**src/rtl/wm8731_cfg_seq_pkg.sv**
```systemverilog
// Shared types and constants for the WM8731 configuration sequencer.
// Latency: n/a (declarations only).
// Backpressure: n/a.
package wm8731_cfg_seq_pkg;

    typedef enum logic [2:0] {
        ST_SETTLE,
        ST_ISSUE,
        ST_WAIT_BUSY,
        ST_WAIT_DONE,
        ST_GAP,
        ST_SERVE
    } state_t;

    localparam int         N_REGS   = 11;
    localparam logic [3:0] LAST_IDX = 4'(N_REGS - 1);

    // WM8731 register addresses (7-bit)
    localparam logic [6:0] REG_LLINE  = 7'h00;
    localparam logic [6:0] REG_RLINE  = 7'h01;
    localparam logic [6:0] REG_LHP    = 7'h02;
    localparam logic [6:0] REG_RHP    = 7'h03;
    localparam logic [6:0] REG_APATH  = 7'h04;
    localparam logic [6:0] REG_DPATH  = 7'h05;
    localparam logic [6:0] REG_PWR    = 7'h06;
    localparam logic [6:0] REG_IFACE  = 7'h07;
    localparam logic [6:0] REG_SRATE  = 7'h08;
    localparam logic [6:0] REG_ACTIVE = 7'h09;
    localparam logic [6:0] REG_RESET  = 7'h0F;

    // Codec control word: 7-bit register address above 9-bit register data.
    function automatic logic [15:0] mk_word(input logic [6:0] addr, input logic [8:0] data);
        return {addr, data};
    endfunction

endpackage

```
**src/rtl/wm8731_cfg_rom.sv**
```systemverilog
// Fixed WM8731 power-up register table, index to 16-bit control word.
// Latency: combinational.
// Backpressure: none; indexes past the table return zero.
module wm8731_cfg_rom
    import wm8731_cfg_seq_pkg::*;
(
    input  logic [3:0]  idx,
    output logic [15:0] word
);

    // Table lookup; order matters: the codec is reset first and activated last.
    always_comb begin
        word = 16'h0000;
        case (idx)
            4'd0:    word = mk_word(REG_RESET,  9'h000);
            4'd1:    word = mk_word(REG_LLINE,  9'h017);
            4'd2:    word = mk_word(REG_RLINE,  9'h017);
            4'd3:    word = mk_word(REG_LHP,    9'h079);
            4'd4:    word = mk_word(REG_RHP,    9'h079);
            4'd5:    word = mk_word(REG_APATH,  9'h012);
            4'd6:    word = mk_word(REG_DPATH,  9'h000);
            4'd7:    word = mk_word(REG_PWR,    9'h000);
            4'd8:    word = mk_word(REG_IFACE,  9'h002);
            4'd9:    word = mk_word(REG_SRATE,  9'h000);
            4'd10:   word = mk_word(REG_ACTIVE, 9'h001);
            default: word = 16'h0000;
        endcase
    end

endmodule

```
**src/rtl/wm8731_cfg_seq.sv**
```systemverilog
// Pushes the WM8731 register table into i2cc after reset, then arbitrates i2cc to host writes.
// Latency: first strobe SETTLE_CYCLES+1 cycles after reset; host_ack 2 cycles after host_req seen in SERVE.
// Backpressure: waits on i2c_idle before each strobe; host_req is held off until the table completes.
module wm8731_cfg_seq
    import wm8731_cfg_seq_pkg::*;
#(
    parameter logic [7:0] DEV_WR_BYTE   = 8'h34,
    parameter int         SETTLE_CYCLES = 1000,
    parameter int         GAP_CYCLES    = 64,
    parameter int         BUSY_TIMEOUT  = 4
) (
    input  logic        clk,
    input  logic        reset,
    input  logic        restart,
    input  logic        host_req,
    input  logic [15:0] host_data,
    output logic        host_ack,
    output logic [23:0] i2c_din,
    output logic        i2c_wr,
    input  logic        i2c_idle,
    output logic        cfg_done,
    output logic [3:0]  cfg_index,
    output logic        cfg_err
);

    localparam logic [15:0] SETTLE_LAST = 16'(SETTLE_CYCLES - 1);
    localparam logic [15:0] GAP_LAST    = 16'(GAP_CYCLES - 1);
    localparam logic [15:0] BUSY_LAST   = 16'(BUSY_TIMEOUT - 1);

    state_t      state_q, state_d;
    logic [15:0] cnt_q, cnt_d;
    logic        host_mode_q, host_mode_d;
    logic        retry_q, retry_d;
    logic [23:0] din_q, din_d;
    logic        wr_q, wr_d;
    logic        ack_q, ack_d;
    logic        done_q, done_d;
    logic [3:0]  idx_q, idx_d;
    logic        err_q, err_d;
    logic [15:0] rom_word;

    wm8731_cfg_rom u_rom (
        .idx  (idx_q),
        .word (rom_word)
    );

    // Next-state logic: one frame per transaction, settle/gap timers share cnt.
    always_comb begin
        state_d     = state_q;
        cnt_d       = cnt_q;
        host_mode_d = host_mode_q;
        retry_d     = retry_q;
        din_d       = din_q;
        wr_d        = 1'b0;
        ack_d       = 1'b0;
        done_d      = done_q;
        idx_d       = idx_q;
        err_d       = err_q;
        case (state_q)
            ST_SETTLE: begin
                if (cnt_q == SETTLE_LAST) begin
                    cnt_d   = '0;
                    state_d = ST_ISSUE;
                end else begin
                    cnt_d = cnt_q + 16'd1;
                end
            end
            ST_ISSUE: begin
                if (i2c_idle) begin
                    // A reissue resends the held frame; the host may already have moved on.
                    if (!retry_q) begin
                        din_d = {DEV_WR_BYTE, host_mode_q ? host_data : rom_word};
                    end
                    wr_d    = 1'b1;
                    ack_d   = host_mode_q && !retry_q;
                    cnt_d   = '0;
                    state_d = ST_WAIT_BUSY;
                end
            end
            ST_WAIT_BUSY: begin
                if (!i2c_idle) begin
                    retry_d = 1'b0;
                    state_d = ST_WAIT_DONE;
                end else if (cnt_q == BUSY_LAST) begin
                    err_d   = 1'b1;
                    retry_d = 1'b1;
                    state_d = ST_ISSUE;
                end else begin
                    cnt_d = cnt_q + 16'd1;
                end
            end
            ST_WAIT_DONE: begin
                if (i2c_idle) begin
                    cnt_d   = '0;
                    state_d = ST_GAP;
                end
            end
            ST_GAP: begin
                if (cnt_q == GAP_LAST) begin
                    cnt_d = '0;
                    if (host_mode_q) begin
                        state_d = ST_SERVE;
                    end else if (idx_q == LAST_IDX) begin
                        done_d  = 1'b1;
                        state_d = ST_SERVE;
                    end else begin
                        idx_d   = idx_q + 4'd1;
                        state_d = ST_ISSUE;
                    end
                end else begin
                    cnt_d = cnt_q + 16'd1;
                end
            end
            ST_SERVE: begin
                // restart outranks a pending host write, which stays pending.
                if (restart) begin
                    done_d      = 1'b0;
                    err_d       = 1'b0;
                    idx_d       = '0;
                    cnt_d       = '0;
                    host_mode_d = 1'b0;
                    state_d     = ST_SETTLE;
                end else if (host_req) begin
                    host_mode_d = 1'b1;
                    state_d     = ST_ISSUE;
                end
            end
            default: state_d = ST_SETTLE;
        endcase
    end

    // State and output registers; reset drops back to SETTLE from anywhere.
    always_ff @(posedge clk or negedge reset) begin
        if (!reset) begin
            state_q     <= ST_SETTLE;
            cnt_q       <= '0;
            host_mode_q <= 1'b0;
            retry_q     <= 1'b0;
            din_q       <= '0;
            wr_q        <= 1'b0;
            ack_q       <= 1'b0;
            done_q      <= 1'b0;
            idx_q       <= '0;
            err_q       <= 1'b0;
        end else begin
            state_q     <= state_d;
            cnt_q       <= cnt_d;
            host_mode_q <= host_mode_d;
            retry_q     <= retry_d;
            din_q       <= din_d;
            wr_q        <= wr_d;
            ack_q       <= ack_d;
            done_q      <= done_d;
            idx_q       <= idx_d;
            err_q       <= err_d;
        end
    end

    assign i2c_din   = din_q;
    assign i2c_wr    = wr_q;
    assign host_ack  = ack_q;
    assign cfg_done  = done_q;
    assign cfg_index = idx_q;
    assign cfg_err   = err_q;

endmodule

```
**config.mk**
```make
export PLATFORM = ihp-sg13g2
export DESIGN_NAME = wm8731_cfg_seq
export DESIGN_NICKNAME = d
export VERILOG_FILES = /design/src/rtl/wm8731_cfg_seq_pkg.sv /design/src/rtl/wm8731_cfg_rom.sv /design/src/rtl/wm8731_cfg_seq.sv
export SDC_FILE = /design/constraint.sdc
export NUM_CORES = 1
export LEC_CHECK = 0
export ABC_AREA = 1
export BUFFER_PORTS_ARGS = -buffer_cell sg13g2_buf_2
export CORE_MARGIN = 22
export CORE_UTILIZATION = 35
export DETAILED_ROUTE_END_ITERATION = 10
export PLACE_DENSITY = 0.51
export SETUP_SLACK_MARGIN = 0.4
export SLEW_MARGIN = 40
export SYNTH_ARGS = -nofsm -noshare
export SYNTH_HDL_FRONTEND = slang
export SYNTH_HIERARCHICAL = 1
export SYNTH_SLANG_ARGS = --single-unit
```
**constraint.sdc**
```tcl
create_clock -name clk -period 1.2 [get_ports clk]
set_input_delay 0 -clock clk [delete_from_list [all_inputs] [get_ports clk]]
set_output_delay 0 -clock clk [all_outputs]
set_load 0.02 [all_outputs]
```
---- After elaboration in Yosys (flattened, before gate mapping) ----
Memory sizes are Yosys's and may differ from the RTL's.
Cells that the tools add are included.
operators by class
  $add $sub $neg .......................... 2
  eq/ne operators ......................... 24
  multiplexer cells ....................... 39
  bitwise gates (word level) .............. 1
  reduce and logical (&&, ||, !) cells .... 16
operator list
  cell                                                    count
  2-to-1 mux 16 bit                                       7
  one-hot mux 16 bit (5 select lines)                     1
  2-to-1 mux 3 bit                                        10
  inequality test 2 bit (second input constant)           11
  one-hot mux 3 bit (6 select lines)                      1
  adder 16 x 1 -> 16 bit (second input constant)          1
  equality test 16 x 10 -> 1 bit (second input constant)  1
  equality test 16 x 2 -> 1 bit (second input constant)   1
  equality test 16 x 6 -> 1 bit (second input constant)   1
  2-to-1 mux 4 bit                                        4
  AND reduction 5 bit                                     3
  2-to-1 mux 1 bit                                        13
  one-hot mux 4 bit (2 select lines)                      1
  equality test 3 x 2 -> 1 bit (second input constant)    2
  equality test 3 bit (second input constant)             2
  inequality test 3 bit (second input constant)           2
  AND reduction 6 bit                                     1
  nonzero test 2 bit                                      3
  nonzero test 5 bit                                      1
  adder 4 x 1 -> 4 bit (second input constant)            1
  equality test 4 bit (second input constant)             1
  inequality test 2 x 1 -> 1 bit (second input constant)  2
  one-hot mux 1 bit (2 select lines)                      2
  AND reduction 2 bit                                     2
  other kinds (8)                                         8
word-level totals
  register bits after elaboration ......... 46
  bits in read-only memories .............. 176
  bits of input ports ..................... 21
  output and inout port bits .............. 32
  memories kept ........................... 1
memory list
  name             depth  bits a word  read ports  clocked after memory_dff  write ports  line                  RTL
  (no name shown)  16     11           1           0                         0            wm8731_cfg_rom.sv:14  case (idx)

---- Longest topological paths before layout ----
Gate-level depths: netlist (run 1).
  depth in word-level cells ............... 5
  mapped depth ............................ 11
  depth with buffers taken out ............ 11

---- By module ----
Netlist (run 1), hierarchy kept.
modules (own cells, without submodules)
  module          instances  cells an instance  area an instance (um2)
  wm8731_cfg_seq  1          323                4,606.8
  wm8731_cfg_rom  1          39                 328.4

---- Worst setup path before layout (run 1) ----
Ideal clock, no wire load.
  path type ............................... register to register
  from .................................... register state_q[1]
  to ...................................... register cnt_q[8]
  library setup time ...................... 119 ps
  arrival ................................. 961 ps
  slack ................................... 120 ps
  cell stages (with the launch flop) ...... 11
  buffers on the path ..................... 1
  path through ............................ dfrbpq_1 -> buf_16 -> nor2_2 -> nand2_2 -> nor2_2 -> nor3_2 -> nand2_2 -> nor2_2 -> nand2_2 -> o21ai_1 -> nor2b_1
between the ends
  cells in the longest elaborated chain, start to end .. 4
  elaborated cells on any way between the ends .. 14
RTL lines
  element                                                                         line                   RTL
  start, declared                                                                 wm8731_cfg_seq.sv:30   state_t state_q, state_d;
  start signal, assigned                                                          wm8731_cfg_seq.sv:146  state_q <= state_d;
  equality test 3 x 2 -> 1 bit or equality test 3 x 1 -> 1 bit (tied branches)    wm8731_cfg_seq.sv:59   case (state_q)
  OR reduction 2 bit (no line)                                                    n/a
  nonzero test 5 bit (no line) or inequality test 2 x 1 -> 1 bit (tied branches)  n/a
  AND reduction 5 bit (no line)                                                   n/a
  end signal, assigned                                                            wm8731_cfg_seq.sv:147  cnt_q <= cnt_d;
  end, declared                                                                   wm8731_cfg_seq.sv:31   logic [15:0] cnt_q, cnt_d;
Parallel ways exist; a longest one is shown, timed or not.
A chain may end at the register's enable or synchronous reset.

---- Worst setup path after layout (run 1) ----
  from .................................... input port i2c_idle
  to ...................................... register cnt_q[13]
between the ends
  cells in the longest elaborated chain, start to end .. 2
  elaborated cells on any way between the ends .. 3
RTL lines
  element                                                                            line                  RTL
  start, declared                                                                    wm8731_cfg_seq.sv:20  input logic i2c_idle,
  inequality test 2 bit (no line) or inequality test 2 x 1 -> 1 bit (tied branches)  n/a
  AND reduction 5 bit (no line) *                                                    n/a
Every way passes the cells marked *; elsewhere a longest branch is shown, timed or not.

==> report_table.html, run 1 <==
<table>
<tr><th>Metric</th><th>Value</th></tr>
<tr><th colspan="2">Routing</th></tr>
<tr><td>Sum of Metal3 wire segment lengths after detailed routing</td><td>4920 um</td></tr>
<tr><td>Count of antenna-violating nets left after detailed routing</td><td>0</td></tr>
<tr><td>Routed length on Metal4</td><td>80 um</td></tr>
<tr><td>Detail-routed via count per cell</td><td>5.27</td></tr>
<tr><td>Drt first pass iters</td><td>4</td></tr>
<tr><td>Vias post-DR</td><td>2724</td></tr>
<tr><td>Avg WL per Cell</td><td>21.0 um</td></tr>
<tr><td>Metal2 Routed Length</td><td>5860 um</td></tr>
<tr><td>Violation count after the first detailed-route iteration</td><td>120</td></tr>
<tr><td>Number of DRC violations after detailed routing</td><td>0</td></tr>
<tr><td>Routed Wire Length</td><td>10900 um</td></tr>
<tr><th colspan="2">Floorplan</th></tr>
<tr><td>Floorplan die width</td><td>163 um</td></tr>
<tr><td>Std-Cell Rows</td><td>31</td></tr>
<tr><td>Core outline area</td><td>13900 sq um</td></tr>
<tr><td>Die Ht</td><td>163 um</td></tr>
<tr><td>Boundary Pins</td><td>53</td></tr>
<tr><td>Tap Count</td><td>0</td></tr>
<tr><td>Full die area</td><td>26500 sq um</td></tr>
<tr><td>Initial Util</td><td>35.5%</td></tr>
<tr><th colspan="2">Logic synthesis</th></tr>
<tr><td>Syn Area/Cell</td><td>13.6 sq um</td></tr>
<tr><td>Portion of synthesized cell area occupied by the leading cell type</td><td>45.7%</td></tr>
<tr><td>Part of the Yosys area used for sequential elements</td><td>45.7%</td></tr>
<tr><td>Cell taking the most area after synthesis</td><td>dfrbpq_1</td></tr>
<tr><td>Largest cells by area after synthesis</td><td>dfrbpq_1 (46%), nand2_1 (9.4%), o21ai_1 (8.3%), nor2_1 (4.3%), nand2b_1 (4.2%)</td></tr>
<tr><td>Syn Inst Count</td><td>362</td></tr>
<tr><td>Total of flip-flops plus latches after synthesis</td><td>46</td></tr>
<tr><td>Most instantiated cells after synthesis</td><td>nand2_1 (64), dfrbpq_1 (46), o21ai_1 (45)</td></tr>
<tr><td>Number of distinct library cell variants in the gate-level netlist after synthesis</td><td>27</td></tr>
<tr><td>Most repeated cell in the gate-level netlist after synthesis</td><td>nand2_1</td></tr>
<tr><td>Synthesized area</td><td>4940 sq um</td></tr>
<tr><td>Total of warnings raised by yosys</td><td>4</td></tr>
<tr><td>Most used flip-flop cell after synthesis</td><td>dfrbpq_1</td></tr>
<tr><th colspan="2">Timing</th></tr>
<tr><td>F_max</td><td>835 MHz</td></tr>
<tr><td>Worst max-slew margin expressed relative to the limit</td><td>91.1%</td></tr>
<tr><td>Final hold slack</td><td>0.0102 ns</td></tr>
<tr><td>Max-slew violations</td><td>0</td></tr>
<tr><td>Final setup violation count</td><td>0</td></tr>
<tr><td>Number of max-fanout violations in the final report</td><td>0</td></tr>
<tr><td>Setup repair after global routing missed its margin</td><td>true</td></tr>
<tr><td>Actual transition at the worst max-transition pin</td><td>0.223 ns</td></tr>
<tr><td>Fin Clk Skew</td><td>0.0103 ns</td></tr>
<tr><td>Final Cycle Share</td><td>99.8%</td></tr>
<tr><td>Least setup slack across all paths after layout</td><td>0.00289 ns</td></tr>
<tr><td>Min Clock Period, post-route</td><td>1.20 ns</td></tr>
<tr><td>Number of hold violations in the final report</td><td>0</td></tr>
<tr><th colspan="2">Clock network</th></tr>
<tr><td>H-tree depth</td><td>3</td></tr>
<tr><td>Number of clock buffers inserted by TritonCTS</td><td>9</td></tr>
<tr><td>Clock latency of the later-clocked register in the worst-skew pair</td><td>0.24 ns</td></tr>
<tr><td>Clock edge transition at the registers on the reported setup and hold paths</td><td>0.05 ns</td></tr>
<tr><td>TritonCTS Sinks</td><td>46</td></tr>
<tr><td>CTS tree</td><td>built</td></tr>
<tr><td>Bufs on Longest Clock Path</td><td>2</td></tr>
<tr><td>CTS root buffer</td><td>buf_4</td></tr>
<tr><th colspan="2">Worst setup path</th></tr>
<tr><td>Critical Path Most Common Cell</td><td>nor3_2</td></tr>
<tr><td>Biggest fanout along the worst timing path</td><td>3</td></tr>
<tr><td>Required arrival time at the worst endpoint</td><td>1.31 ns</td></tr>
<tr><td>Arrival @ worst endpoint</td><td>1.30 ns</td></tr>
<tr><td>Critical Path Max Stage Delay</td><td>0.39 ns</td></tr>
<tr><td>Cell with the biggest individual delay on the critical path</td><td>dlygate4sd3_1</td></tr>
<tr><td>Cell-by-cell listing of the critical path</td><td>buf_2 &gt; dlygate4sd3_1 &gt; inv_1 &gt; nand2_2 &gt; nand2_2 &gt; nor3_2 &gt; nand3_1 &gt; buf_4 &gt; nor3_2 &gt; nor2_2 &gt; nor3_2</td></tr>
<tr><td>Worst setup path class</td><td>in -&gt; reg</td></tr>
<tr><td>Endpoint kind of the worst setup timing path</td><td>flop</td></tr>
<tr><td>Sort of element at the start of the critical path</td><td>input port</td></tr>
<tr><th colspan="2">Finish</th></tr>
<tr><td>Post-layout nets</td><td>533</td></tr>
<tr><td>Area growth from synthesis to final layout</td><td>39.3%</td></tr>
<tr><td>Diode count</td><td>0</td></tr>
<tr><td>Final standard cell area without fillers</td><td>6870 sq um</td></tr>
<tr><td>Final standard cell count with taps included and fillers excluded</td><td>517</td></tr>
<tr><td>Fraction of final layout cells sized beyond drive strength 1</td><td>37.7%</td></tr>
<tr><td>Post-layout utilization of the core</td><td>49.5%</td></tr>
<tr><th colspan="2">GRT</th></tr>
<tr><td>Number of global-route vias before repair</td><td>2791</td></tr>
<tr><td>Antenna violations before repair</td><td>0</td></tr>
<tr><td>Overflow left after global routing</td><td>0</td></tr>
<tr><td>GRT Util Overall</td><td>5.49%</td></tr>
<tr><td>Global-route wire length before repair</td><td>16700 um</td></tr>
<tr><td>Maximum number of pins on one net before global-route repair</td><td>9</td></tr>
<tr><th colspan="2">Placed design</th></tr>
<tr><td>Cell area reported after detailed placement</td><td>5560 sq um</td></tr>
<tr><td>RD Place Congestion</td><td>0.509</td></tr>
<tr><td>Half-perimeter wire length of the detailed placement result</td><td>7560 um</td></tr>
<tr><td>Cell count after placement</td><td>432</td></tr>
<tr><td>Worst slack at placement</td><td>-0.00780 ns</td></tr>
<tr><td>Number of port buffers</td><td>47</td></tr>
<tr><th colspan="2">Min path</th></tr>
<tr><td>Path type of the worst min-delay path</td><td>in -&gt; reg</td></tr>
<tr><th colspan="2">Power</th></tr>
<tr><td>Leakage dissipation</td><td>474 nW</td></tr>
<tr><td>Total power density per cell area</td><td>990 nW/um^2</td></tr>
<tr><td>Maximum resistive drop on vdd</td><td>10300 uV</td></tr>
<tr><th colspan="2">Run</th></tr>
<tr><td>Max-capacitance violation count</td><td>0</td></tr>
<tr><th colspan="2">Status</th></tr>
<tr><td>Outcome</td><td>finished, final reports clean</td></tr>
</table>
## worst max-delay path: cells and delay by family
| kind | cells | cell delay (ns) |
|---|---|---|
| buffers and inverters | 4 | 0.63 |
| AND/OR/NAND/NOR | 7 | 0.68 |
## timing repair
action / CTS / global route
gates cloned: 0 / 0
gates resized for setup: 37 / 66
hold endpoints to repair: 19 / 0
hold buffers: 17 / 0
pin swaps: 29 / 36
setup buffers: 29 / 23
endpoints found under the setup margin: 45 / 45
## final timing paths
path	start	to	slack, ns	depth (start not counted)
min reg2reg	i2c_din[13]$_DFFE_PN0P_	i2c_din[13]$_DFFE_PN0P_	0.29	2
min in group asynchronous	reset	cnt_q[1]$_DFFE_PN0P_	0.02	1
max	i2c_idle	cnt_q[13]$_DFFE_PN0P_	0.003	11
min	host_data[4]	i2c_din[4]$_DFFE_PN0P_	0.01	3
max in group asynchronous	reset	i2c_din[14]$_DFFE_PN0P_	0.79	3
max reg2reg	state_q[0]$_DFFE_PN0P_	cnt_q[13]$_DFFE_PN0P_	0.01	10
## cells by family (layout without fill, tap and decap cells)
logic type	count (synthesis)	in the layout	synth area share, %
other cells	2	10	0.294
compound gates	62	62	11.5
flops	46	46	45.7
xor+xnor	2	2	0.588
buf+inv	65	212	9.34
simple gates	185	185	32.6
## power breakdown
part,switching [mW],internal [mW]
Sequential,0.246,2.77
Combinational,1.65,1.43
Clock,0.377,0.328
## layer usage
layer   track usage [%]  up-vias  part of all wire, %
Metal5                0        -                    0
Metal4                0        0                 0.74
Metal3             8.96       28                   45
Metal2             13.5     1216                   54
Metal1                -     1480                    -
## per-stage QoR
step	setup TNS [ns]	power, mW
after detailed placement	-0.00864	5.41
final	0	6.80
after global placement	-0.0176	5.40
after floorplan	0	4.78
after CTS	0	6.42
after global routing	-0.619	7.25
## cells in the final DEF, fill, tap and decap left out, drive strengths merged
cell type    Yosys  final
nor2b            7      7
nand2           72     72
tielo            2     10
and2             3      3
o21ai           45     45
xnor2            2      2
dfrbpq          46     46
dlygate4sd3      0     17
nand3b           1      1
a21oi           15     15
a21o             2      2
inv             42     44
nor2            36     36
nand3           21     21
buf             23    151
nand4            2      2
nor3            19     19
nand2b          24     24
## sequential cells by signal, indices dropped and copies added, names as in the netlist
| signal | count |
|---|---|
| i2c_wr | 1 |
| i2c_din | 17 |
| host_ack | 1 |
| host_mode_q | 1 |
| cfg_index | 4 |
| retry_q | 1 |
| cfg_done | 1 |
| cfg_err | 1 |
| state_q | 3 |
| cnt_q | 16 |
## final cells by class
class                      instances  area (sq um)
timing repair buffer             154          1620
tie                               10          72.6
clock buffer                      14           167
inverter                          42           270
sequential                        46          2290
fill                             866          7020
clock inverter                     2          10.9
multi-input combinational        249          2450
(Power assumes the default switching activity.)
==> run 2, diff against run 1 <==
- SETUP_SLACK_MARGIN: 0.4 -> 0.15
==> run 2 against run 1 <==
The run now ends with setup timing unresolved. Combinational power rose by 4%. Critical path depth rose by 1. Die area is the same. Sequential share of layout area decreased by 0.14 points. Hold slack gained 0.0093 ns. First-iteration DRC count is 11% higher. Global-route usage barely moved. Largest cell class unchanged.
==> report_table.html, run 2 (synthesis gave the netlist of run 1 again) <==
<table>
<tr><th>Metric</th><th>Value</th></tr>
<tr><th colspan="2">Timing</th></tr>
<tr><td>Number of hold violations in the final report</td><td>0 (unchanged)</td></tr>
<tr><td>Max-slew violations</td><td>0 (unchanged)</td></tr>
<tr><td>Final hold slack</td><td>0.0195 ns (was 0.0102 ns)</td></tr>
<tr><td>F_max</td><td>829 MHz (was 835 MHz)</td></tr>
<tr><td>Number of max-fanout violations in the final report</td><td>0 (unchanged)</td></tr>
<tr><td>Final setup violation count</td><td>2 (was 0)</td></tr>
<tr><td>Fin Clk Skew</td><td>0.00865 ns (was 0.0103 ns)</td></tr>
<tr><td>Actual transition at the worst max-transition pin</td><td>0.233 ns (was 0.223 ns)</td></tr>
<tr><td>Setup repair after global routing missed its margin</td><td>true (unchanged)</td></tr>
<tr><td>Worst max-slew margin expressed relative to the limit</td><td>90.7% (was 91.1%)</td></tr>
<tr><td>Min Clock Period, post-route</td><td>1.21 ns (was 1.20 ns)</td></tr>
<tr><td>Least setup slack across all paths after layout</td><td>-0.00698 ns (was 0.00289 ns)</td></tr>
<tr><td>Final Cycle Share</td><td>101% (was 99.8%)</td></tr>
<tr><th colspan="2">Finish</th></tr>
<tr><td>Leading cell type in the layout, fill and taps excluded</td><td>buf_1 (unchanged)</td></tr>
<tr><td>Area growth from synthesis to final layout</td><td>39.0% (was 39.3%)</td></tr>
<tr><td>Number of flip-flops under the largest register name</td><td>17 (unchanged)</td></tr>
<tr><td>Post-layout utilization of the core</td><td>49.4% (was 49.5%)</td></tr>
<tr><td>Diode count</td><td>0 (unchanged)</td></tr>
<tr><td>Fraction of final layout cells sized beyond drive strength 1</td><td>32.6% (was 37.7%)</td></tr>
<tr><td>Most frequent cells in the layout</td><td>buf_1 (71), buf_2 (55), o21ai_1 (45) (was buf_1 (69), buf_2 (61), o21ai_1 (45), nand2_1 (45), inv_1 (29))</td></tr>
<tr><td>Post-layout nets</td><td>531 (was 533)</td></tr>
<tr><th colspan="2">Routing</th></tr>
<tr><td>Metal2 Routed Length</td><td>5860 um (about the same)</td></tr>
<tr><td>Sum of Metal3 wire segment lengths after detailed routing</td><td>4900 um (was 4920 um)</td></tr>
<tr><td>Drt first pass iters</td><td>4 (unchanged)</td></tr>
<tr><td>Vias post-DR</td><td>2727 (was 2724)</td></tr>
<tr><td>Count of antenna-violating nets left after detailed routing</td><td>0 (unchanged)</td></tr>
<tr><td>Detail-routed via count per cell</td><td>5.30 (was 5.27)</td></tr>
<tr><td>Routed length on Metal4</td><td>191 um (was 80 um)</td></tr>
<tr><td>Violation count after the first detailed-route iteration</td><td>133 (was 120)</td></tr>
<tr><td>Avg WL per Cell</td><td>21.3 um (was 21.0 um)</td></tr>
<tr><td>Routed Wire Length</td><td>11000 um (was 10900 um)</td></tr>
<tr><td>Number of DRC violations after detailed routing</td><td>0 (unchanged)</td></tr>
<tr><th colspan="2">Clock network</th></tr>
<tr><td>CTS root buffer</td><td>buf_4 (unchanged)</td></tr>
<tr><td>H-tree depth</td><td>3 (unchanged)</td></tr>
<tr><td>TritonCTS Sinks</td><td>46 (unchanged)</td></tr>
<tr><td>Clock edge transition at the registers on the reported setup and hold paths</td><td>0.05 ns (about the same)</td></tr>
<tr><td>Clock latency of the later-clocked register in the worst-skew pair</td><td>0.24 ns (about the same)</td></tr>
<tr><td>Bufs on Longest Clock Path</td><td>2 (unchanged)</td></tr>
<tr><td>CTS tree</td><td>built (unchanged)</td></tr>
<tr><td>Number of clock buffers inserted by TritonCTS</td><td>9 (unchanged)</td></tr>
<tr><th colspan="2">Floorplan</th></tr>
<tr><td>Floorplan die width</td><td>163 um (unchanged)</td></tr>
<tr><td>Full die area</td><td>26500 sq um (unchanged)</td></tr>
<tr><td>Tap Count</td><td>0 (unchanged)</td></tr>
<tr><td>Std-Cell Rows</td><td>31 (unchanged)</td></tr>
<tr><td>Boundary Pins</td><td>53 (unchanged)</td></tr>
<tr><td>Core outline area</td><td>13900 sq um (unchanged)</td></tr>
<tr><td>Die Ht</td><td>163 um (unchanged)</td></tr>
<tr><td>Initial Util</td><td>35.5% (unchanged)</td></tr>
<tr><th colspan="2">Worst setup path</th></tr>
<tr><td>Count of cells along the worst register-to-register path</td><td>9 (was 10)</td></tr>
<tr><td>Reg-to-reg critical path startpoint</td><td>cnt_q[0]$_DFFE_PN0P_ (was state_q[0]$_DFFE_PN0P_)</td></tr>
<tr><td>Worst r2r dst</td><td>cnt_q[14]$_DFFE_PN0P_ (was cnt_q[13]$_DFFE_PN0P_)</td></tr>
<tr><td>Endpoint kind of the worst setup timing path</td><td>flop (unchanged)</td></tr>
<tr><td>Biggest fanout along the worst timing path</td><td>5 (was 3)</td></tr>
<tr><td>Sort of element at the start of the critical path</td><td>input port (unchanged)</td></tr>
<tr><td>Minimum setup slack among reg-to-reg paths</td><td>0 ns (was 0.01 ns)</td></tr>
<tr><td>Worst setup path class</td><td>in -&gt; reg (unchanged)</td></tr>
<tr><td>Required arrival time at the worst endpoint</td><td>1.33 ns (was 1.31 ns)</td></tr>
<tr><td>Arrival @ worst endpoint</td><td>1.34 ns (was 1.30 ns)</td></tr>
<tr><th colspan="2">Power</th></tr>
<tr><td>Total power density per cell area</td><td>1010 nW/um^2 (was 990 nW/um^2)</td></tr>
<tr><td>Final Total Pwr</td><td>6.91 mW (was 6.80 mW)</td></tr>
<tr><td>Leakage dissipation</td><td>477 nW (was 474 nW)</td></tr>
<tr><td>Maximum resistive drop on vdd</td><td>9590 uV (was 10300 uV)</td></tr>
<tr><th colspan="2">GRT</th></tr>
<tr><td>Number of global-route vias before repair</td><td>2733 (was 2791)</td></tr>
<tr><td>GRT Util Overall</td><td>5.51% (was 5.49%)</td></tr>
<tr><td>Overflow left after global routing</td><td>0 (unchanged)</td></tr>
<tr><td>Antenna violations before repair</td><td>0 (unchanged)</td></tr>
<tr><td>Global-route wire length before repair</td><td>16500 um (was 16700 um)</td></tr>
<tr><td>Maximum number of pins on one net before global-route repair</td><td>9 (unchanged)</td></tr>
<tr><th colspan="2">Placed design</th></tr>
<tr><td>Worst slack at placement</td><td>0.0180 ns (was -0.00780 ns)</td></tr>
<tr><td>Half-perimeter wire length of the detailed placement result</td><td>7720 um (was 7560 um)</td></tr>
<tr><td>RD Place Congestion</td><td>0.515 (was 0.509)</td></tr>
<tr><td>Number of port buffers</td><td>47 (unchanged)</td></tr>
<tr><th colspan="2">Min path</th></tr>
<tr><td>Destination of the worst hold path</td><td>i2c_din[5]$_DFFE_PN0P_ (was i2c_din[4]$_DFFE_PN0P_)</td></tr>
<tr><td>Hold Startpoint</td><td>host_data[5] (was host_data[4])</td></tr>
<tr><td>Depth of the worst hold-timing path</td><td>3 (unchanged)</td></tr>
<tr><td>Path type of the worst min-delay path</td><td>in -&gt; reg (unchanged)</td></tr>
<tr><th colspan="2">Status</th></tr>
<tr><td>Failing checks</td><td>setup timing</td></tr>
<tr><td>Outcome</td><td>finished with violations (was finished, final reports clean)</td></tr>
<tr><th colspan="2">Run</th></tr>
<tr><td>Max-capacitance violation count</td><td>0 (unchanged)</td></tr>
</table>
-- run 2: layer usage --
metal   up-vias  global-route usage (%)  part of all wire [%]
Metal2     1208                    13.4                    53
Metal1     1478                       -                     -
Metal4        0                       0                   1.7
Metal3       41                    9.14                    45
Metal5        -                       0                     0
-- run 2: timing repair --
action | CTS | global route
pin swaps | 19 | 42
endpoints found under the hold margin | 18 | 3
gates resized for setup | 32 | 63
endpoints found under the setup margin | 42 | 42
setup buffers | 16 | 22
hold buffers | 16 | 1
-- run 2: area by class of cell --
cell class	instances	area [sq um]
Clock buffer	14	167
Clock inverter	2	10.9
Fill cell	860	7030
Inverter	42	259
Multi-Input combinational cell	249	2410
Sequential cell	46	2270
Tie cell	10	72.6
Timing Repair Buffer	152	1670
-- run 2: worst max-delay path by stage --
stage | endpoint | cells after the start | slack [ns] | from
global route | cnt_q[8]$_DFFE_PN0P_ | 11 | -0.07 | state_q[0]$_DFFE_PN0P_
detailed placement | cnt_q[11]$_DFFE_PN0P_ | 9 | 0.02 | cnt_q[6]$_DFFE_PN0P_
global placement | state_q[0]$_DFFE_PN0P_ | 8 | 0.006 | cnt_q[6]$_DFFE_PN0P_
floorplan | cnt_q[8]$_DFFE_PN0P_ | 10 | 0.15 | state_q[1]$_DFFE_PN0P_
finish | cnt_q[6]$_DFFE_PN0P_ | 12 | -0.007 | i2c_idle
CTS | cnt_q[15]$_DFFE_PN0P_ | 9 | 0.04 | cnt_q[7]$_DFFE_PN0P_
-- run 2: critical path, cell delays in order --
cell and delay, ns:
buf_2 0.08, dlygate4sd3_1 0.40, inv_1 0.07, nand2_2 0.05, nand2_2 0.05, nor3_2 0.14, nand2_2 0.10, buf_1 0.10
nor2_2 0.10, buf_2 0.11, nand2_2 0.06, nor2b_1 0.08
-- run 2: power by group --
part	internal (mW)	total, mW	switching, mW
registers	2.76	3.00	0.238
logic	1.52	3.21	1.69
clock network	0.328	0.705	0.377
-- run 2: metrics by stage --
step / cells / TNS [ns] / instance area [sq um]
6_report: 515 / -0.00831 / 6860
5_1_grt: 515 / -0.657 / 6860
4_1_cts: 492 / 0 / 6280
3_5_place_dp: 444 / 0 / 5590
3_3_place_gp: 444 / 0 / 5590
2_1_floorplan: 370 / 0 / 5000
